===== config.mk =====
export PLATFORM = asap7
export DESIGN_NAME = seq_mul
export DESIGN_NICKNAME = d
export VERILOG_FILES = /design/src/rtl/seq_mul.sv
export SDC_FILE = /design/constraint.sdc
export NUM_CORES = 1
export LEC_CHECK = 0
export ABC_AREA = 1
export BUFFER_PORTS_ARGS = -buffer_cell BUFx2_ASAP7_75t_R
export CORE_UTILIZATION = 32
export CORNER = TC
export DETAILED_ROUTE_END_ITERATION = 10
export HOLD_SLACK_MARGIN = 5.0
export PLACE_DENSITY = 0.57
export SLEW_MARGIN = 20
export SYNTH_ARGS = -nofsm -noshare
export SYNTH_HDL_FRONTEND = slang
export SYNTH_SLANG_ARGS = --single-unit

===== constraint.sdc =====
# times in ps, capacitances in fF
create_clock -name clk -period 220 [get_ports clk]
set_input_delay 11 -clock clk [delete_from_list [all_inputs] [get_ports clk]]
set_output_delay 11 -clock clk [all_outputs]
set_load 5 [all_outputs]

===== src/rtl/seq_mul.sv =====
// Iterative shift-add multiplier: N-bit operands, 2N-bit product, unsigned or
// two's-complement per operation, fixed N+1 cycle latency with start/done handshake.
module seq_mul #(
  parameter int unsigned N = 4
) (
  input  logic           clk,
  input  logic           rst,
  input  logic           start,
  input  logic           sgn,
  input  logic [N-1:0]   a,
  input  logic [N-1:0]   b,
  output logic           busy,
  output logic           done,
  output logic [2*N-1:0] p
);

  localparam int unsigned CW = $clog2(N + 1);

  localparam logic [1:0] S_IDLE = 2'd0;
  localparam logic [1:0] S_RUN  = 2'd1;
  localparam logic [1:0] S_DONE = 2'd2;

  localparam logic [CW-1:0]  LAST_CNT = CW'(N);
  localparam logic [2*N-1:0] ONE_2N   = {{(2*N-1){1'b0}}, 1'b1};
  localparam logic [N-1:0]   ONE_N    = {{(N-1){1'b0}}, 1'b1};

  logic [1:0]     state_q,  state_d;
  logic [CW-1:0]  count_q,  count_d;
  logic [2*N-1:0] acc_q,    acc_d;
  logic [2*N-1:0] mcand_q,  mcand_d;
  logic [N-1:0]   mplier_q, mplier_d;
  logic           neg_q,    neg_d;
  logic [2*N-1:0] p_q,      p_d;

  logic [N-1:0]   a_mag;
  logic [N-1:0]   b_mag;
  logic           capture;

  // The most negative operand negates to 2^(N-1), which is still exact as N-bit unsigned.
  always_comb begin
    a_mag = (sgn && a[N-1]) ? (~a + ONE_N) : a;
    b_mag = (sgn && b[N-1]) ? (~b + ONE_N) : b;
  end

  assign capture = start && ((state_q == S_IDLE) || (state_q == S_DONE));

  always_comb begin
    state_d  = state_q;
    count_d  = count_q;
    acc_d    = acc_q;
    mcand_d  = mcand_q;
    mplier_d = mplier_q;
    neg_d    = neg_q;
    p_d      = p_q;

    if (capture) begin
      state_d  = S_RUN;
      count_d  = '0;
      acc_d    = '0;
      mcand_d  = {{N{1'b0}}, a_mag};
      mplier_d = b_mag;
      neg_d    = sgn && (a[N-1] ^ b[N-1]);
    end else begin
      case (state_q)
        S_RUN: begin
          if (count_q == LAST_CNT) begin
            // All N iterations are in the accumulator; apply the sign and publish.
            p_d     = neg_q ? (~acc_q + ONE_2N) : acc_q;
            state_d = S_DONE;
          end else begin
            if (mplier_q[0]) begin
              acc_d = acc_q + mcand_q;
            end
            mplier_d = mplier_q >> 1;
            mcand_d  = mcand_q << 1;
            count_d  = count_q + 1'b1;
          end
        end
        S_DONE: begin
          state_d = S_IDLE;
        end
        default: begin
          state_d = S_IDLE;
        end
      endcase
    end
  end

  always_ff @(posedge clk) begin
    if (rst) begin
      state_q  <= S_IDLE;
      count_q  <= '0;
      acc_q    <= '0;
      mcand_q  <= '0;
      mplier_q <= '0;
      neg_q    <= 1'b0;
      p_q      <= '0;
    end else begin
      state_q  <= state_d;
      count_q  <= count_d;
      acc_q    <= acc_d;
      mcand_q  <= mcand_d;
      mplier_q <= mplier_d;
      neg_q    <= neg_d;
      p_q      <= p_d;
    end
  end

  assign busy = (state_q == S_RUN);
  assign done = (state_q == S_DONE);
  assign p    = p_q;

endmodule


==> results by stage <==
Run status:
- The run finished, with violations left.
- The checks that failed: negative setup slack.

STA:
- The achievable frequency is around 4.3 GHz.
- The number of max-slew violations in the final report is 0.
- On the final layout, the worst clock skew is about 4.5 ps.
- The measured slew at the worst slew-check pin is 66.2 ps.
- Setup repair after global routing could not meet its margin everywhere.
- In this run the tightest slew margin relative to its limit is around four fifths.
- After layout, the minimum clock period comes to 232 ps.
- Setup slack on the critical path of the routed design comes to -12.1 ps.
- The count of endpoints failing setup in the final report is 14.
- The final number of hold-violating endpoints is 0.
- After layout, the worst path uses 106% of the clock period.

Synth:
- The warning count from the yosys run is 1.
- The synthesized design spends more area on one cell type than any other, namely DFFHQNx1.
- The dominant cell by count in the synthesized netlist is DFFHQNx1.
- The number of nets in the synthesized netlist is 271.
- In the synthesized netlist the dominant register cell turns out to be DFFHQNx1.
- The sequential cell area fraction in the yosys report is between 30% and 40%.
- The post-synthesis instance total is 258.
- After synthesis, the most frequently instantiated cells are DFFHQNx1, INVx1, AOI21x1.
- The synthesized area divided by synthesized cell count is between 0.1 and 0.15 µm².
- In the post-synthesis netlist, the biggest area contributors are DFFHQNx1, AOI21x1, XOR2x2.
- The synthesized flop and latch total is 34.
- The top-area cell type share of the netlist area is a little under a third.
- The post-synthesis cell area is about 32 µm².
- Of all flip-flops after synthesis, the portion carrying an async set or reset was 0%.
- The number of different library cells used by synthesis comes to 30.

Routing:
- After detailed routing, the number of remaining DRC violations is 0.
- The detailed-route via count is ~2200.
- The detail route stage leaves a number of antenna-violating nets equal to 0.
- The first TritonRoute pass finished after 3 iterations.
- The routed length per instance is approximately 1.4 µm.
- Dividing the detail-routed via count by the number of cells gives 5.49.
- The final wirelength is between 500 and 600 µm.
- The count of routing violations after the opening detailed-route iteration is 37.

Placement:
- The total half-perimeter wirelength after legalization and detailed placement is 446 µm.
- The global placement routability congestion is between 0.5 and 0.6.
- Buffers placed on the I/O ports in this run total 21.
- Before CTS, the worst setup slack after placement is -17.5 ps.

Clock network:
- The CTS sink count is 34.
- The clock edge transition at the registers on the reported setup and hold paths is 32 ps.
- The number of buffers on the longest clock path is 2.
- In this run the number of H-tree levels came out at 2.
- The tree is rooted in a BUFx2.
- The number of clock buffers inserted by TritonCTS is 5.
- The clock tree from TritonCTS is built.
- The clock latency at the later pin of the worst-skew pair is between 50 and 60 ps.

Global routing:
- The overall global routing resource usage is under 10%.
- The via count of the first global-routing pass came to 2235.
- The total overflow reported by the global router is 0.
- The first global-routing pass estimated 983 µm of wire.
- Entering global routing, the biggest net connects 11 pins.

Power and ir drop:
- The clock network burns a little under a quarter of the power.
- The overall power consumption is between 300 and 400 µW.
- The internal power consumption is roughly 270 µW.
- The worst-case IR drop observed on VDD is ~0.0031 V.
- The total power divided by cell area is between 9000 and 10000 nW/µm².
- The total net switching power is around 110 µW.
- The switching share of power is about 30%.
- The leakage power figure is around 0.04 µW.
- Per report_power, the sequential group accounts for about half of the total.
- Combinational logic burns between 20% and 30% of the power.

Setup path:
- Together, buffers and inverters on the worst path number 1.
- The critical path start-end classification is reg2reg.
- Grouping stages by cell kind, the critical path spends the most delay in flip-flops.
- The most used cell along the critical path is NOR2x1.
- Traced cell by cell, the critical path runs through NOR2x2, FAx1, INVx1, NAND2x1, NOR2x1, NOR2x1, XOR2x2, AOI21x1.
- The arrival time of data at the critical path endpoint is 271 ps.
- Of all nets on the critical path, the largest fanout is 3.
- The endpoint kind of the worst setup timing path is a flip-flop.
- The stage delay of the slowest cell on the critical path is between 60 and 70 ps.
- STA puts the critical path data required time at roughly 260 ps.
- The cell at the slowest stage of the critical path is DFFHQNx1.
- The startpoint class of the critical path is a flip-flop.

Run:
- Across the run, the number of max-cap violations was 0.

Final layout:
- The count of inserted antenna diode cells is 0.
- The share of layout cells above drive strength 1 is between 40% and 50%.
- The net count of the finished layout is 344.
- The growth of design area from synthesis to finish is 26.7%.
- The layout filler cell count is 517.

Die:
- The number of primary I/O pins is 22.
- The core region area is ~97 µm².
- The full die area is 144 µm².
- The die width is between 10 and 15 µm.
- The floorplan has 36 rows.
- For this configuration, the core starts out at a cell density of roughly 33%.
- The die height is roughly 12 µm.

Min path:
- The kind of path behind the tightest hold check is in2reg.
cell usage in the layout, fill, tap and decap left out, drive strengths merged:
cell,instances
INV,39
AO32,1
OA21,13
OAI21,15
OA211,6
AOI21,29
AO21,17
NOR2,24
XOR2,17
DFFHQN,34
MAJ,1
FA,1
NAND3,2
XNOR2,3
OAI22,1
NAND2,28
AND2,5
BUF,81
OR2,5
OR3,2
AND3,6
state kept, by name, indices dropped and copies added, names as in the netlist:
signal / count
mplier_q: 4
mcand_q: 8
acc_q: 8
neg_q: 1
count_q: 3
p: 8
state_q: 2
power groups by stage:
stage               clock network (µW)  logic, µW  registers, µW
detailed placement                   0       87.5            206
CTS                               93.3       95.8            198
finish                            91.0       97.4            198
global route                      97.9        102            198
global placement                     0       87.2            206
floorplan                            0       63.7            206
layer usage:
metal / GRT usage (%) / vias to the layer above / wire (µm)
M1: - / 968 / -
M2: 11.1 / 1157 / 231
M6: 0 / 0 / 0
M5: 1.63 / 0 / 14
M3: 10.5 / 66 / 281
M4: 1.74 / 15 / 34
M7: 0 / - / 0
cell type report:
class | count | area (µm²) | area share [%]
well taps | 72 | 2.10 | 5.18
flip-flops and latches | 34 | 9.93 | 24.5
repair inverters | 1 | 0.0729 | 0.180
repair buffers | 75 | 6.33 | 15.6
inverters | 38 | 1.87 | 4.61
multi-input cells | 176 | 19.7 | 48.7
clock buffers | 6 | 0.481 | 1.19
through the flow:
stage	util [%]	hold WS [ps]	setup TNS, ps	instances	area, µm²
6_report	41.9	6.72	-95.9	402	40.5
5_1_grt	41.9	5.57	-259	402	40.5
4_1_cts	41.3	5.90	-67.0	400	39.9
3_5_place_dp	39.0	42.5	-72.5	375	37.7
3_3_place_gp	39.0	41.9	-50.1	375	37.7
2_1_floorplan	-	20.2	-106	258	32.0
worst reg2reg max path: stages (launching register included):
cell	delay (ps)
DFFHQNx1	67
NOR2x2	19
FAx1	31
INVx1	16
NAND2x1	14
NOR2x1	19
NOR2x1	15
XOR2x2	29
AOI21x1	11
kinds of logic after synthesis:
kind of cell	after synthesis	synth area share, %
adders and majority gates	2	1.05
DFF	34	31.0
xor gates and xnor gates	20	10.0
AOI/OAI and AO/OA	82	27.9
and+or+nand+nor	71	21.4
buffers and inverters	49	8.67
path summary, 6_finish.rpt:
kind | start | end | cells past startpoint | slack [ps]
worst max register to register | acc_q[0]$_SDFFE_PP0P_ | acc_q[4]$_SDFFE_PP0P_ | 8 | -12
worst min register to register | p[1]$_SDFFE_PP0P_ | p[1]$_SDFFE_PP0P_ | 1 | 54
worst min-delay path | b[1] | mplier_q[1]$_SDFFE_PP0P_ | 4 | 7
worst max-delay path | acc_q[0]$_SDFFE_PP0P_ | acc_q[4]$_SDFFE_PP0P_ | 8 | -12
repair_timing:
action / 4_1_cts / 5_1_grt
cloned: 2 / 0
pin swaps: 13 / 6
hold buffers: 11 / 0
endpoints found under the hold margin: 8 / 0
gates resized for setup: 5 / 8
setup endpoints to repair: 16 / 29
setup buffers: 8 / 2
No activity file was read; power rests on OpenSTA's default activity.
